Note: the PDK is modified. The flow below ran on IHP SG13G2 with a modified .lib file, in which the cells' delays, pin capacitances and power were randomly rescaled. The results are therefore not those of the original IHP SG13G2. The other PDK files (.lef, .gds, wire RC) are unchanged.

--- src/rtl/alu_rr_arbiter.sv ---
// Round-robin arbiter sharing one combinational ALU between two valid/ready requesters.
// Each operation is accepted, executed for one cycle, then returned on a tagged response channel.
module alu_rr_arbiter #(
    parameter int unsigned WIDTH = 16,
    parameter int unsigned SEL_W = 4
) (
    input  logic             clk,
    input  logic             rst_n,

    input  logic             req0_valid,
    output logic             req0_ready,
    input  logic [WIDTH-1:0] req0_a,
    input  logic [WIDTH-1:0] req0_b,
    input  logic [SEL_W-1:0] req0_sel,

    input  logic             req1_valid,
    output logic             req1_ready,
    input  logic [WIDTH-1:0] req1_a,
    input  logic [WIDTH-1:0] req1_b,
    input  logic [SEL_W-1:0] req1_sel,

    output logic             rsp_valid,
    input  logic             rsp_ready,
    output logic             rsp_id,
    output logic [WIDTH-1:0] rsp_result,
    output logic             rsp_carry,

    output logic [WIDTH-1:0] alu_a,
    output logic [WIDTH-1:0] alu_b,
    output logic [SEL_W-1:0] alu_sel,
    input  logic [WIDTH-1:0] alu_out,
    input  logic             alu_carry,

    output logic             busy
);

    typedef enum logic [1:0] {
        S_IDLE = 2'd0,
        S_EXEC = 2'd1,
        S_RESP = 2'd2
    } state_t;

    state_t           state;
    state_t           state_nxt;
    logic             ptr;
    logic             grant0;
    logic             grant1;
    logic [WIDTH-1:0] op_a;
    logic [WIDTH-1:0] op_b;
    logic [SEL_W-1:0] op_sel;
    logic             id_q;
    logic [WIDTH-1:0] result_q;
    logic             carry_q;

    // Grants are gated by rst_n so ready stays low while reset is asserted.
    always_comb begin
        state_nxt = state;
        grant0    = 1'b0;
        grant1    = 1'b0;
        case (state)
            S_IDLE: begin
                if (rst_n) begin
                    grant0 = req0_valid && (!req1_valid || !ptr);
                    grant1 = req1_valid && (!req0_valid ||  ptr);
                    if (grant0 || grant1) begin
                        state_nxt = S_EXEC;
                    end
                end
            end
            S_EXEC: state_nxt = S_RESP;
            S_RESP: begin
                if (rsp_ready) begin
                    state_nxt = S_IDLE;
                end
            end
            default: state_nxt = S_IDLE;
        endcase
    end

    always_ff @(posedge clk or negedge rst_n) begin
        if (!rst_n) begin
            state    <= S_IDLE;
            ptr      <= 1'b0;
            op_a     <= '0;
            op_b     <= '0;
            op_sel   <= '0;
            id_q     <= 1'b0;
            result_q <= '0;
            carry_q  <= 1'b0;
        end else begin
            state <= state_nxt;
            if (grant0 || grant1) begin
                op_a   <= grant1 ? req1_a   : req0_a;
                op_b   <= grant1 ? req1_b   : req0_b;
                op_sel <= grant1 ? req1_sel : req0_sel;
                id_q   <= grant1;
            end
            if (state == S_EXEC) begin
                result_q <= alu_out;
                carry_q  <= alu_carry;
            end
            // Priority moves to the other requester only when a response completes.
            if (state == S_RESP && rsp_ready) begin
                ptr <= ~id_q;
            end
        end
    end

    assign req0_ready = grant0;
    assign req1_ready = grant1;
    assign rsp_valid  = (state == S_RESP);
    assign rsp_id     = id_q;
    assign rsp_result = result_q;
    assign rsp_carry  = carry_q;
    assign alu_a      = op_a;
    assign alu_b      = op_b;
    assign alu_sel    = op_sel;
    assign busy       = (state != S_IDLE);

endmodule

--- config.mk ---
export PLATFORM = ihp-sg13g2
export DESIGN_NAME = alu_rr_arbiter
export DESIGN_NICKNAME = d
export VERILOG_FILES = /design/src/rtl/alu_rr_arbiter.sv
export SDC_FILE = /design/constraint.sdc
export NUM_CORES = 1
export LEC_CHECK = 0
export ABC_AREA = 1
export BUFFER_PORTS_ARGS = -buffer_cell sg13g2_buf_1
export CAP_MARGIN = 5
export CORE_MARGIN = 17
export CORE_UTILIZATION = 49
export CTS_CLUSTER_DIAMETER = 120
export DETAILED_ROUTE_END_ITERATION = 8
export LIB_FILES = /design/modified/sg13g2_stdcell_typ_1p20V_25C.lib
export PLACE_DENSITY_LB_ADDON = 0.05
export SYNTH_ARGS = -nofsm -noshare
export SYNTH_HDL_FRONTEND = slang
export SYNTH_SLANG_ARGS = --single-unit
export TNS_END_PERCENT = 50
--- constraint.sdc ---
create_clock -name clk -period 1 [get_ports clk]
set_input_delay 0.2 -clock clk [delete_from_list [all_inputs] [get_ports clk]]
set_output_delay 0.2 -clock clk [all_outputs]
set_load 0.005 [all_outputs]
--- ihp-sg13g2_excerpts/config.mk ---
# Excerpt of ihp-sg13g2/config.mk
# The design's config.mk overrides what is set with ?=.
export DONT_USE_CELLS += \
sg13g2_lgcp_1 \
sg13g2_sighold \
sg13g2_slgcp_1 \
sg13g2_dfrbp_2
export CORE_MARGIN ?= 17.5
export PLACE_DENSITY ?= 0.65
export MIN_ROUTING_LAYER    ?= Metal2
export MAX_ROUTING_LAYER    ?= Metal5
--- ihp-sg13g2_excerpts/tech.lef ---
# Excerpt of ihp-sg13g2/lef/sg13g2_tech.lef
LAYER Metal1
  TYPE ROUTING ;
  DIRECTION HORIZONTAL ;
  PITCH 0.42 ;
  WIDTH 0.16 ;
END Metal1
LAYER Metal2
  TYPE ROUTING ;
  DIRECTION VERTICAL ;
  PITCH 0.48 ;
  WIDTH 0.20 ;
END Metal2
LAYER Metal3
  TYPE ROUTING ;
  DIRECTION HORIZONTAL ;
  PITCH 0.42 ;
  WIDTH 0.20 ;
END Metal3
LAYER Metal4
  TYPE ROUTING ;
  DIRECTION VERTICAL ;
  PITCH 0.48 ;
  WIDTH 0.20 ;
END Metal4
LAYER Metal5
  TYPE ROUTING ;
  DIRECTION HORIZONTAL ;
  PITCH 0.42 ;
  WIDTH 0.20 ;
END Metal5
# Excerpt of ihp-sg13g2/lef/sg13g2_stdcell.lef
SITE CoreSite
  CLASS CORE ;
  SIZE 0.48 BY 3.78 ;
END CoreSite
--- ihp-sg13g2_excerpts/setRC.tcl ---
# Excerpt of ihp-sg13g2/setRC.tcl
# kohm/um and pF/um, for estimates until the routed wires are extracted.
set_layer_rc -layer Metal2 -resistance 2.53519E-03 -capacitance 1.69121E-04
set_layer_rc -layer Metal3 -resistance 1.54329E-03 -capacitance 1.82832E-04
set_layer_rc -layer Metal4 -resistance 6.31424E-04 -capacitance 1.66454E-04
set_layer_rc -layer Metal5 -resistance 6.84051E-04 -capacitance 8.57431E-05
set_wire_rc -signal -resistance 2.07259E-03 -capacitance 1.73072E-04
set_wire_rc -clock -resistance 2.48603E-03 -capacitance 1.44812E-04
--- ihp-sg13g2_excerpts/modified/cells.lib ---
/* modified .lib (not the original values) */
/* Excerpt of the modified library that the flow read. It holds, for a selection of cell families,
   the type with the most instances after synthesis (run 1). It also covers part of the worst setup
   path after synthesis (run 1). Delay tables are given for some arcs of that path, cut to the rows
   and columns near its slews and loads. Where several tables fit an arc's edges, the slowest sets
   its delay; tables that set no delay on this path are left out. Further tables are examples, with
   their first few index points only. Other cells, attributes and tables are omitted. */
/* /design/modified/sg13g2_stdcell_typ_1p20V_25C.lib (modified) */
library (sg13g2_stdcell_typ_1p20V_25C) {
  delay_model : table_lookup;
  capacitive_load_unit (1,pf);
  leakage_power_unit : "1pW";
  time_unit : "1ns";
  voltage_unit : "1V";
  nom_voltage : 1.2;
  power_lut_template (POWER_7x7ds1) {
    variable_1 : input_transition_time;
    variable_2 : total_output_net_capacitance;
  }
  lu_table_template (TIMING_DELAY_7x7ds1) {
    variable_1 : input_net_transition;
    variable_2 : total_output_net_capacitance;
  }
  power_lut_template (passive_POWER_7x1ds1) {
    variable_1 : input_transition_time;
  }
  cell (sg13g2_a21oi_1) {
    area : 9.072;
    cell_leakage_power : 174.005;
    pin (Y) {
      direction : "output";
      function : "!((A1*A2)+B1)";
      timing () {
        related_pin : "A1";
        timing_sense : negative_unate;
        timing_type : combinational;
        cell_rise (TIMING_DELAY_7x7ds1) {
          index_1 ("0.0186, 0.0966, 0.174");
          index_2 ("0.001, 0.0234, 0.039");
          values ( \
            "0.0426883, 0.16262, 0.24455", \
            "0.0661095, 0.192157, 0.274473", \
            "0.0789303, 0.216991, 0.300355" \
          );
        }
      }
      internal_power () {
        related_pin : "B1";
        rise_power (POWER_7x7ds1) {
          index_1 ("0.0186, 0.0966, 0.174");
          index_2 ("0.001, 0.0234");
          values ( \
            "0.00174178, 0.0020893", \
            "0.00169561, 0.00189601", \
            "0.00181521, 0.00183655" \
          );
        }
      }
    }
    pin (A1) {
      direction : "input";
      capacitance : 0.00373726;
    }
    pin (A2) {
      direction : "input";
      capacitance : 0.00378137;
    }
    pin (B1) {
      direction : "input";
      capacitance : 0.00356908;
    }
  }
  cell (sg13g2_buf_1) {
    area : 7.2576;
    pin (X) {
      direction : "output";
      function : "A";
      timing () {
        related_pin : "A";
        timing_sense : positive_unate;
        timing_type : combinational;
        cell_rise (TIMING_DELAY_7x7ds1) {
          index_1 ("0.0186, 0.0966, 0.174");
          index_2 ("0.0234, 0.039, 0.0648");
          values ( \
            "0.08418, 0.11599, 0.168498", \
            "0.108936, 0.140799, 0.193224", \
            "0.124669, 0.15647, 0.208984" \
          );
        }
      }
    }
    pin (A) {
      direction : "input";
      capacitance : 0.00233129;
    }
  }
  cell (sg13g2_buf_2) {
    area : 9.072;
    cell_leakage_power : 239.639;
    pin (X) {
      direction : "output";
      function : "A";
    }
    pin (A) {
      direction : "input";
      capacitance : 0.00269784;
    }
  }
  cell (sg13g2_dfrbpq_1) {
    area : 48.9888;
    cell_leakage_power : 627.935;
    pin (Q) {
      direction : "output";
      function : "IQ";
      timing () {
        related_pin : "CLK";
        timing_sense : non_unate;
        timing_type : rising_edge;
        cell_rise (TIMING_DELAY_7x7ds1) {
          index_1 ("0.0186, 0.0966");
          index_2 ("0.001, 0.0234");
          values ( \
            "0.161001, 0.228203", \
            "0.199699, 0.267493" \
          );
        }
      }
    }
    pin (CLK) {
      direction : "input";
      capacitance : 0.00227114;
      internal_power () {
        rise_power (passive_POWER_7x1ds1) {
          index_1 ("0.0186, 0.0966");
          values ( \
            "0.0113782, 0.0109803" \
          );
        }
      }
    }
    pin (D) {
      direction : "input";
      capacitance : 0.00116409;
    }
    pin (RESET_B) {
      direction : "input";
      capacitance : 0.00417106;
    }
    ff (IQ,IQN) {
      clear : "RESET_B'";
      clocked_on : "CLK";
      next_state : "D";
    }
  }
  cell (sg13g2_inv_1) {
    area : 5.4432;
    cell_leakage_power : 92.6147;
    pin (Y) {
      direction : "output";
      function : "!(A)";
      timing () {
        related_pin : "A";
        timing_sense : negative_unate;
        timing_type : combinational;
        cell_fall (TIMING_DELAY_7x7ds1) {
          index_1 ("0.0186, 0.0966, 0.174");
          index_2 ("0.001, 0.0234");
          values ( \
            "0.027042, 0.0981216", \
            "0.0539705, 0.160276", \
            "0.0685532, 0.206577" \
          );
        }
      }
    }
    pin (A) {
      direction : "input";
      capacitance : 0.00243733;
    }
  }
  cell (sg13g2_mux2_1) {
    area : 18.144;
    cell_leakage_power : 509.922;
    pin (X) {
      direction : "output";
      function : "(!S*A0)+(S*A1)";
      timing () {
        related_pin : "S";
        timing_sense : negative_unate;
        timing_type : combinational;
        when : "(A0 * !A1)";
        cell_fall (TIMING_DELAY_7x7ds1) {
          index_1 ("0.0186, 0.0966");
          index_2 ("0.001, 0.0234");
          values ( \
            "0.15524, 0.229246", \
            "0.192631, 0.266557" \
          );
        }
      }
    }
    pin (A0) {
      direction : "input";
      capacitance : 0.00269713;
    }
    pin (A1) {
      direction : "input";
      capacitance : 0.00279807;
    }
    pin (S) {
      direction : "input";
      capacitance : 0.0048988;
    }
  }
  cell (sg13g2_nand2_1) {
    area : 7.2576;
    cell_leakage_power : 90.1826;
    pin (Y) {
      direction : "output";
      function : "!(A*B)";
      timing () {
        related_pin : "A";
        timing_sense : negative_unate;
        timing_type : combinational;
        cell_rise (TIMING_DELAY_7x7ds1) {
          index_1 ("0.0186, 0.0966, 0.174");
          index_2 ("0.001, 0.0234");
          values ( \
            "0.031578, 0.120736", \
            "0.0607508, 0.180023", \
            "0.0753092, 0.226998" \
          );
        }
      }
    }
    pin (A) {
      direction : "input";
      capacitance : 0.00288593;
    }
    pin (B) {
      direction : "input";
      capacitance : 0.00297812;
    }
  }
  cell (sg13g2_nor3_1) {
    area : 9.072;
    cell_leakage_power : 154.987;
    pin (Y) {
      direction : "output";
      function : "!(A+B+C)";
      timing () {
        related_pin : "A";
        timing_sense : negative_unate;
        timing_type : combinational;
        cell_rise (TIMING_DELAY_7x7ds1) {
          index_1 ("0.0186, 0.0966");
          index_2 ("0.001, 0.0234");
          values ( \
            "0.0736959, 0.264578", \
            "0.0982464, 0.290865" \
          );
        }
      }
      internal_power () {
        related_pin : "C";
        rise_power (POWER_7x7ds1) {
          index_1 ("0.0186, 0.0966");
          index_2 ("0.001, 0.0234");
          values ( \
            "0.0043065, 0.00478021", \
            "0.00411079, 0.00446919" \
          );
        }
      }
    }
    pin (A) {
      direction : "input";
      capacitance : 0.00313142;
    }
    pin (B) {
      direction : "input";
      capacitance : 0.00314315;
    }
    pin (C) {
      direction : "input";
      capacitance : 0.00301471;
    }
  }
  cell (sg13g2_o21ai_1) {
    area : 9.072;
    cell_leakage_power : 151.968;
    pin (Y) {
      direction : "output";
      function : "!((A1+A2)*B1)";
      timing () {
        related_pin : "A1";
        timing_sense : negative_unate;
        timing_type : combinational;
        cell_rise (TIMING_DELAY_7x7ds1) {
          index_1 ("0.0186, 0.0966, 0.174");
          index_2 ("0.001, 0.0234, 0.039");
          values ( \
            "0.0728572, 0.243753, 0.360773", \
            "0.10393, 0.279075, 0.396402", \
            "0.124134, 0.309304, 0.427061" \
          );
        }
      }
    }
    pin (A1) {
      direction : "input";
      capacitance : 0.00300068;
    }
    pin (A2) {
      direction : "input";
      capacitance : 0.00297313;
    }
    pin (B1) {
      direction : "input";
      capacitance : 0.00285657;
    }
  }
  cell (sg13g2_or2_1) {
    area : 9.072;
    cell_leakage_power : 153.959;
    pin (X) {
      direction : "output";
      function : "(A+B)";
      timing () {
        related_pin : "A";
        timing_sense : positive_unate;
        timing_type : combinational;
        cell_rise (TIMING_DELAY_7x7ds1) {
          index_1 ("0.0186, 0.0966, 0.174");
          index_2 ("0.001, 0.0234, 0.039");
          values ( \
            "0.0445297, 0.0966494, 0.130961", \
            "0.073889, 0.126422, 0.160776", \
            "0.0928226, 0.146043, 0.180364" \
          );
        }
      }
    }
    pin (A) {
      direction : "input";
      capacitance : 0.0021725;
    }
    pin (B) {
      direction : "input";
      capacitance : 0.00202147;
    }
  }
}
# results with the modified .lib
Use of the excerpt's cells after synthesis (run 1) --
Cells by type:
- inv_1 | count 79, area 430.0 µm²
- nor3_1 | count 73, area 662.3 µm²
- a21oi_1 | count 72, area 653.2 µm²
- dfrbpq_1 | count 57, area 2792.4 µm²
- mux2_1 | count 17, area 308.4 µm²
- buf_2 | count 12, area 108.9 µm²
- buf_1 | count 9, area 65.3 µm²
- o21ai_1 | count 2, area 18.1 µm²
- or2_1 | count 2, area 18.1 µm²
- nand2_1 | count 2, area 14.5 µm²
- other types (7) | count 56, area 546.1 µm²
- all cells | count 381, area 5617.4 µm²

Slew, load and delay along the worst setup path after synthesis (run 1) --
No wires, ideal clock.
Start of the path: kind register to register, launch clock arrival 0.0000 ns
Arcs:
- dfrbpq_1 | arc CLK->Q, transitions rise->rise, input slew 0.0000 ns, fanout 3, load capacitance 0.0116 pF, cell delay 0.1835 ns, arrival at the output 0.1835 ns
- inv_1 | arc A->Y, transitions rise->fall, input slew 0.0596 ns, fanout 2, load capacitance 0.0058 pF, cell delay 0.0604 ns, arrival at the output 0.2439 ns
- nand2_1 | arc A->Y, transitions fall->rise, input slew 0.0434 ns, fanout 1, load capacitance 0.0024 pF, cell delay 0.0468 ns, arrival at the output 0.2907 ns
- buf_1 | arc A->X, transitions rise->rise, input slew 0.0431 ns, fanout 9, load capacitance 0.0423 pF, cell delay 0.1305 ns, arrival at the output 0.4212 ns
- buf_2 | arc A->X, transitions rise->rise, input slew 0.1314 ns, fanout 10, load capacitance 0.0474 pF, cell delay 0.1293 ns, arrival at the output 0.5505 ns
- mux2_1 | arc S->X, transitions rise->fall, input slew 0.0776 ns, fanout 1, load capacitance 0.0012 pF, cell delay 0.1841 ns, arrival at the output 0.7346 ns
At the end point: arrival time 0.7346 ns, required time 0.8735 ns, slack 0.1389 ns

# results with the modified .lib
==> results of run 1 <==
==> repair_timing <==
item                                   CTS  global route
setup endpoints to repair                2            40
cloned                                   0             0
endpoints found under the hold margin    0             0
pin swaps                                2             8
resized for setup                       19            39
setup buffers                           17             6
==> metrics by stage <==
step / hold slack [ns] / power, mW
finish: 0.115 / 9.93
global route: 0.112 / 10.5
CTS: 0.110 / 9.78
detailed placement: 0.292 / 7.93
global placement: 0.279 / 7.86
floorplan: 0.271 / 6.55
==> logic make-up (layout without fill, tap and decap cells) <==
group	after synthesis	after routing	share of synthesized area [%]
AOI/OAI and AO/OA	76	76	12.5
and+or+nand+nor	121	121	18.3
buffers and inverters	110	332	14.0
DFF	57	57	49.7
muxes	17	17	5.49
==> report_power, final <==
group | switching, mW | internal (mW) | total, mW
clock | 0.648 | 0.991 | 1.64
sequential | 0.398 | 4.73 | 5.13
combinational | 1.64 | 1.52 | 3.16
==> final timing paths <==
| kind | from | end | slack [ns] | cells past startpoint |
|---|---|---|---|---|
| worst max register to register | state[0]$_DFFE_PN0P_ | alu_a[3]$_DFFE_PN0P_ | 0 | 9 |
| max in group asynchronous | rst_n | alu_b[12]$_DFFE_PN0P_ | 0.29 | 5 |
| min in group asynchronous | rst_n | alu_b[2]$_DFFE_PN0P_ | 0.26 | 2 |
| worst min register to register | rsp_id$_DFFE_PN0P_ | ptr$_DFFE_PN0P_ | 0.29 | 1 |
| worst max-delay path | state[0]$_DFFE_PN0P_ | req1_ready | -0.06 | 7 |
| worst min-delay path | rsp_ready | state[1]$_DFFE_PN0P_ | 0.12 | 2 |
==> per-layer routing <==
metal   up-vias  global-route usage, %  part of all wire [%]
Metal3       70                   15.0                    43
Metal2     1398                   25.7                    54
Metal5        -                      0                     0
Metal4        0                  0.117                   3.1
Metal1     1703                      -                     -
==> layout by cell type (no fill, tap or decap) <==
cell type and count:
inv_2 2, or2_1 2, buf_2 20, nand2_1 1
buf_4 8, nand2_2 1, a21oi_2 13, buf_16 1
o21ai_1 2, nor2b_1 1, buf_1 179, mux2_1 17
nor2b_2 1, nor3_2 16, nor3_1 57, a21oi_1 61
dfrbpq_2 2, dfrbpq_1 55, inv_1 85, nor2_2 8
buf_8 37, nor2_1 34
==> cell type report <==
class | count | area (um2)
fillers | 497 | 2850
flip-flops and latches | 57 | 2800
multi-input cells | 214 | 2240
repair buffers | 228 | 2120
inverters | 80 | 439
clock buffers | 17 | 392
clock inverters | 7 | 38.1
==> Yosys cell counts <==
| library cell | count | share of area [%] |
|---|---|---|
| or2_1 | 2 | 0.32 |
| inv_2 | 1 | 0.13 |
| nor3_1 | 73 | 12 |
| nor2_2 | 3 | 0.58 |
| nand2_1 | 2 | 0.26 |
| buf_2 | 12 | 1.9 |
| mux2_1 | 17 | 5.5 |
| a21oi_1 | 72 | 12 |
| o21ai_1 | 2 | 0.32 |
| buf_8 | 5 | 2.1 |
| buf_4 | 4 | 1.0 |
| inv_1 | 79 | 7.7 |
| dfrbpq_1 | 57 | 50 |
| a21oi_2 | 2 | 0.52 |
| buf_1 | 9 | 1.2 |
| nor2_1 | 39 | 5.0 |
| nor2b_1 | 2 | 0.32 |
==> critical path, stage by stage, from the launching register on <==
cell and delay [ns]:
dfrbpq_1 0.18, nor2_2 0.07, nand2_2 0.10, buf_8 0.07, nor2_2 0.05, buf_2 0.07
buf_8 0.05, buf_8 0.04
==> sequential cells by signal, summed over array words and instances, names as in the netlist <==
name / cells
alu_a: 16
alu_b: 16
rsp_result: 16
alu_sel: 4
state: 2
ptr: 1
rsp_carry: 1
rsp_id: 1
==> metrics.md, run 1 <==
| Metric | Value |
|---|---|
| Avg Cell Area, Syn | `14.7 um2` |
| Metal4 routed WL | `445 um` |
| Clk root buf | `buf_4` |
| Worst setup path category | `flop to primary output` |
| VDD IR max | `0.0127 V` |
| Vias in the first global route | `3350` |
| Hold Buf Count CTS | `0` |
| Metal3 Wirelength | `6170 um` |
| Register area share after synthesis | `49.7%` |
| Fmax achieved | `941 MHz` |
| Initial antenna violation count | `0` |
| Worst min path class | `primary input to flop` |
| Clock buffer depth | `2` |
| Syn Nets | `475` |
| Dpl cell area | `7160 um2` |
| Number of hold violations in the final report | `0` |
| Die ar. | `19900 um2` |
| Failing checks | `max-fanout violations, negative setup slack` |
| Starting Density | `51.7%` |
| Crit-path max FO | `2` |
| RSZ-0062 raised after global routing | `yes` |
| Leak pwr | `411 nW` |
| Largest net degree at the start of global routing | `17` |
| Die X | `141 um` |
| Fin Setup TNS | `-0.0931 ns` |
| Core area | `10900 um2` |
| CTS tree | `done` |
| Slew margin rel. | `93.7%` |
| ANT nets after route | `0` |
| Max-fanout violation count | `1` |
| # IOs | `152` |
| Post-Syn Area | `5620 um2` |
| PwrDens | `1240 nW/um2` |
| Net count, final | `692` |
| Buffers on Ports | `151` |
| Total GRT Usage | `9.88%` |
| Worst skew pair latency | `0.23 ns` |
| Tmin final | `1.06 ns` |
| Worst setup EP type | `primary output` |
| Avg WL per Cell | `23.8 um` |
| First-pass GRT wire length | `21800 um` |
| HPWL after detailed placement | `11100 um` |
| Pre-CTS setup slack | `-0.0101 ns` |
| First DRT Iteration DRCs | `254` |
| # DRC | `0` |
| Worst-Margin Slew | `0.158 ns` |
| Register bit count reported by yosys | `57` |
| FP Rows | `27` |
| Via density | `5.26` |
| Netlist cell types | `17` |
| WL Metal2 | `7760 um` |
| Max-cap violations | `0` |
| Status | `finished with violations` |
| Slew Limit Fails | `0` |
| Die Ht | `141 um` |
| GRT Residual Overflow | `0` |
| Synthesized netlist cell count | `381` |
| H-tree depth | `4` |
| Fin crit share | `106%` |
| N_taps | `0` |
| Vias | `3171` |
| Layout cell share with drive strength beyond 1 | `18.1%` |
| CTS buffer count | `17` |
| Skew final | `0.00394 ns` |
| Type of origin of the critical path | `flop` |
| Post-layout util | `73.8%` |
| Final worst slack | `-0.0623 ns` |
| GP Congestion | `0.565` |
| Worst Path Arrival | `0.86 ns` |
| Fin cells | `603` |
| Antenna cell count | `0` |
| Synth-to-Final Area Change | `42.9%` |
| WP data required | `0.80 ns` |
| Final WL | `14400 um` |
| TritonRoute pass-1 iters | `4` |
| Cells after DPL | `563` |
| Synth warn | `1` |
| Clk sink count | `57` |
| # setup viols final | `4` |
| Design area | `8030 um2` |
| Clock-pin slew on the worst setup and hold paths | `0.02 ns` |
Power figures use the tool's default switching activity.
==> inputs of run 2 (changes only) <==
--- a/config.mk
+++ b/config.mk
@@ -8,12 +8,14 @@
 export ABC_AREA = 1
 export BUFFER_PORTS_ARGS = -buffer_cell sg13g2_buf_1
 export CAP_MARGIN = 5
+export CORE_ASPECT_RATIO = 1.5
 export CORE_MARGIN = 17
 export CORE_UTILIZATION = 49
 export CTS_CLUSTER_DIAMETER = 120
 export DETAILED_ROUTE_END_ITERATION = 8
 export LIB_FILES = /design/modified/sg13g2_stdcell_typ_1p20V_25C.lib
 export PLACE_DENSITY_LB_ADDON = 0.05
+export SLEW_MARGIN = 20
 export SYNTH_ARGS = -nofsm -noshare
 export SYNTH_HDL_FRONTEND = slang
 export SYNTH_SLANG_ARGS = --single-unit
# results with the modified .lib
==> run 2 against run 1 <==
Net effect:
- the flow still finishes with violations (max-fanout violations, negative setup slack)
- cell count rose by 0.66%
- global-route usage fell by 0.19 points
- combinational power fell by 7.3%
- core utilization fell by 3.8 points
- wire length fell by 3.0%
- largest cell class unchanged
==> metrics.md, run 2 (synthesized netlist as in run 1, its figures left out) <==
| Metric | Value |
|---|---|
| HPWL after detailed placement | `11100 um (+0.33%)` |
| Worst skew pair latency | `0.23 ns (about the same)` |
| Starting Density | `50.3% (-1.3 points)` |
| Worst-Margin Slew | `0.157 ns (-0.000622 ns)` |
| Core area | `11200 um2 (+2.7%)` |
| Most frequent CP cell | `buf_1` |
| Worst min path class | `primary input to flop` |
| GRT Residual Overflow | `0 (unchanged)` |
| Vias | `3162 (-0.28%)` |
| CTS buffer count | `17 (unchanged)` |
| Total GRT Usage | `9.68% (-0.19 points)` |
| Fin crit share | `106% (-0.62 points)` |
| Buffers on Ports | `151 (unchanged)` |
| Total power | `9.65 mW (-2.9%)` |
| Commonest non-fill, non-tap cell in the layout | `buf_1` |
| Leak pwr | `439 nW (+6.7%)` |
| Crit path largest cell delay | `0.19 ns (about the same)` |
| TritonRoute pass-1 iters | `4 (unchanged)` |
| Filler Cells Inserted | `595 (+20%)` |
| CTS tree | `done` |
| Type of origin of the critical path | `flop` |
| Hold Buf Count CTS | `0 (unchanged)` |
| Fin Setup TNS | `-0.125 ns (-0.0316 ns)` |
| # setup viols final | `3 (-1)` |
| FP Rows | `34 (+26%)` |
| Largest net degree at the start of global routing | `17 (unchanged)` |
| # IOs | `152 (unchanged)` |
| Avg WL per Cell | `23.0 um (-3.7%)` |
| H-tree depth | `4 (unchanged)` |
| ANT nets after route | `0 (unchanged)` |
| Net count, final | `696 (+0.58%)` |
| Layout cell share with drive strength beyond 1 | `14.8% (-3.2 points)` |
| N_taps | `0 (unchanged)` |
| RSZ-0062 raised after global routing | `yes` |
| Max-cap violations | `0 (unchanged)` |
| Clk sink count | `57 (unchanged)` |
| Worst setup path category | `flop to primary output` |
| Final WL | `13900 um (-3.0%)` |
| Worst Hold Launch | `rsp_ready` |
| Die ar. | `20100 um2 (+0.75%)` |
| Skew final | `0.00582 ns (+0.00188 ns)` |
| Worst Setup SP | `state[0]$_DFFE_PN0P_` |
| Slew Limit Fails | `0 (unchanged)` |
| First DRT Iteration DRCs | `154 (-39%)` |
| Reg-to-reg startpoint | `state[0]$_DFFE_PN0P_` |
| Synth-to-Final Area Change | `39.2%` |
| Vias in the first global route | `3340 (-0.30%)` |
| Fmax achieved | `947 MHz (+0.58%)` |
| PwrDens | `1230 nW/um2 (-0.29%)` |
| Failing checks | `max-fanout violations, negative setup slack` |
| Clock-pin slew on the worst setup and hold paths | `0.02 ns (about the same)` |
| Final worst slack | `-0.0561 ns (+0.00616 ns)` |
| Initial antenna violation count | `0 (unchanged)` |
| GP Congestion | `0.556 (-1.6%)` |
| Die X | `121 um (-14%)` |
| Tmin final | `1.06 ns (-0.00616 ns)` |
| Most frequent cells in the layout | `189 x buf_1, 85 x inv_1, 72 x a21oi_1` |
| Clk root buf | `buf_4` |
| Worst setup EP type | `primary output` |
| First-pass GRT wire length | `21300 um (-2.2%)` |
| Antenna cell count | `0 (unchanged)` |
| Worst path cell trace | `nor2_2, buf_1, buf_1, buf_1, buf_1, buf_1, inv_2, buf_2` |
| Slowest cell on crit path | `dfrbpq_2` |
| Worst Path Arrival | `0.86 ns (about the same)` |
| Die Ht | `165 um (+17%)` |
| Max-fanout violation count | `1 (unchanged)` |
| Clock buffer depth | `2 (unchanged)` |
| VDD IR max | `0.00882 V (-30%)` |
| Slew margin rel. | `93.7% (about the same)` |
| # DRC | `0 (unchanged)` |
| Crit-path max FO | `2 (unchanged)` |
| WP data required | `0.80 ns (about the same)` |
| Post-layout util | `70.0% (-3.8 points)` |
| Status | `finished with violations` |
| Via density | `5.21 (-0.94%)` |
| Number of hold violations in the final report | `0 (unchanged)` |
==> run 2: cell types whose count changed in the layout (fill, tap and decap cells not counted), moves of 2 or more <==
| cell | previous run | this run |
|---|---|---|
| a21oi_1 | 61 | 72 |
| a21oi_2 | 13 | 2 |
| buf_8 | 37 | 26 |
| buf_1 | 179 | 189 |
| buf_4 | 8 | 14 |
| nor2_1 | 34 | 39 |
| nor2_2 | 8 | 3 |
| nor3_1 | 57 | 55 |
| nor3_2 | 16 | 18 |
==> run 2: worst paths after layout <==
| kind | endpoint | slack (ns) | cells past startpoint |
|---|---|---|---|
| max reg2reg | alu_a[5]$_DFFE_PN0P_ | 0.03 | 9 |
| max in group asynchronous | alu_sel[3]$_DFFE_PN0P_ | 0.36 | 4 |
| min | state[1]$_DFFE_PN0P_ | 0.12 | 2 |
| min in group asynchronous | alu_sel[0]$_DFFE_PN0P_ | 0.28 | 2 |
| max | busy | -0.06 | 8 |
| min reg2reg | ptr$_DFFE_PN0P_ | 0.29 | 1 |
==> run 2: layout make-up <==
class	count	area [um2]	share of cell area, %
sequential	57	2800	35.8
multi-input combinational	214	2180	27.8
timing repair buffer	232	1980	25.3
inverter	80	439	5.61
clock buffer	17	392	5.01
clock inverter	7	38.1	0.487
==> run 2: power by group <==
group	total (mW)	switching [mW]	internal, mW
registers	5.09	0.365	4.73
clock network	1.63	0.638	0.991
logic	2.93	1.54	1.38
total	9.65	2.54	7.10
==> run 2: routing by layer <==
metal	vias to the layer above	global-route usage, %	routed length, um
Metal3	78	14.1	5750
Metal4	0	0.117	498
Metal5	-	0	0
Metal1	1711	-	-
Metal2	1373	25.8	7700
==> run 2: worst max-delay path, delay by kind of cell (launching register included) <==
family        cells  cell delay, ns
buf+inv           7            0.35
flops             1            0.19
simple gates      1            0.08
==> run 2: per-stage QoR <==
stage | hold WS, ns | instances | instance area [um2] | setup WS (ns)
finish | 0.118 | 607 | 7820 | -0.0561
global route | 0.103 | 607 | 7820 | -0.0920
CTS | 0.107 | 603 | 7620 | -0.0394
detailed placement | 0.291 | 568 | 7010 | -0.0277
global placement | 0.281 | 567 | 7010 | 0.0126
floorplan | 0.271 | 381 | 5620 | 0.139
==> run 2: timing repair <==
action / 4_1_cts / 5_1_grt
hold endpoints to repair: 0 / 0
gates resized for setup: 17 / 37
pin swaps: 2 / 3
setup buffers: 11 / 9
setup endpoints to repair: 2 / 39
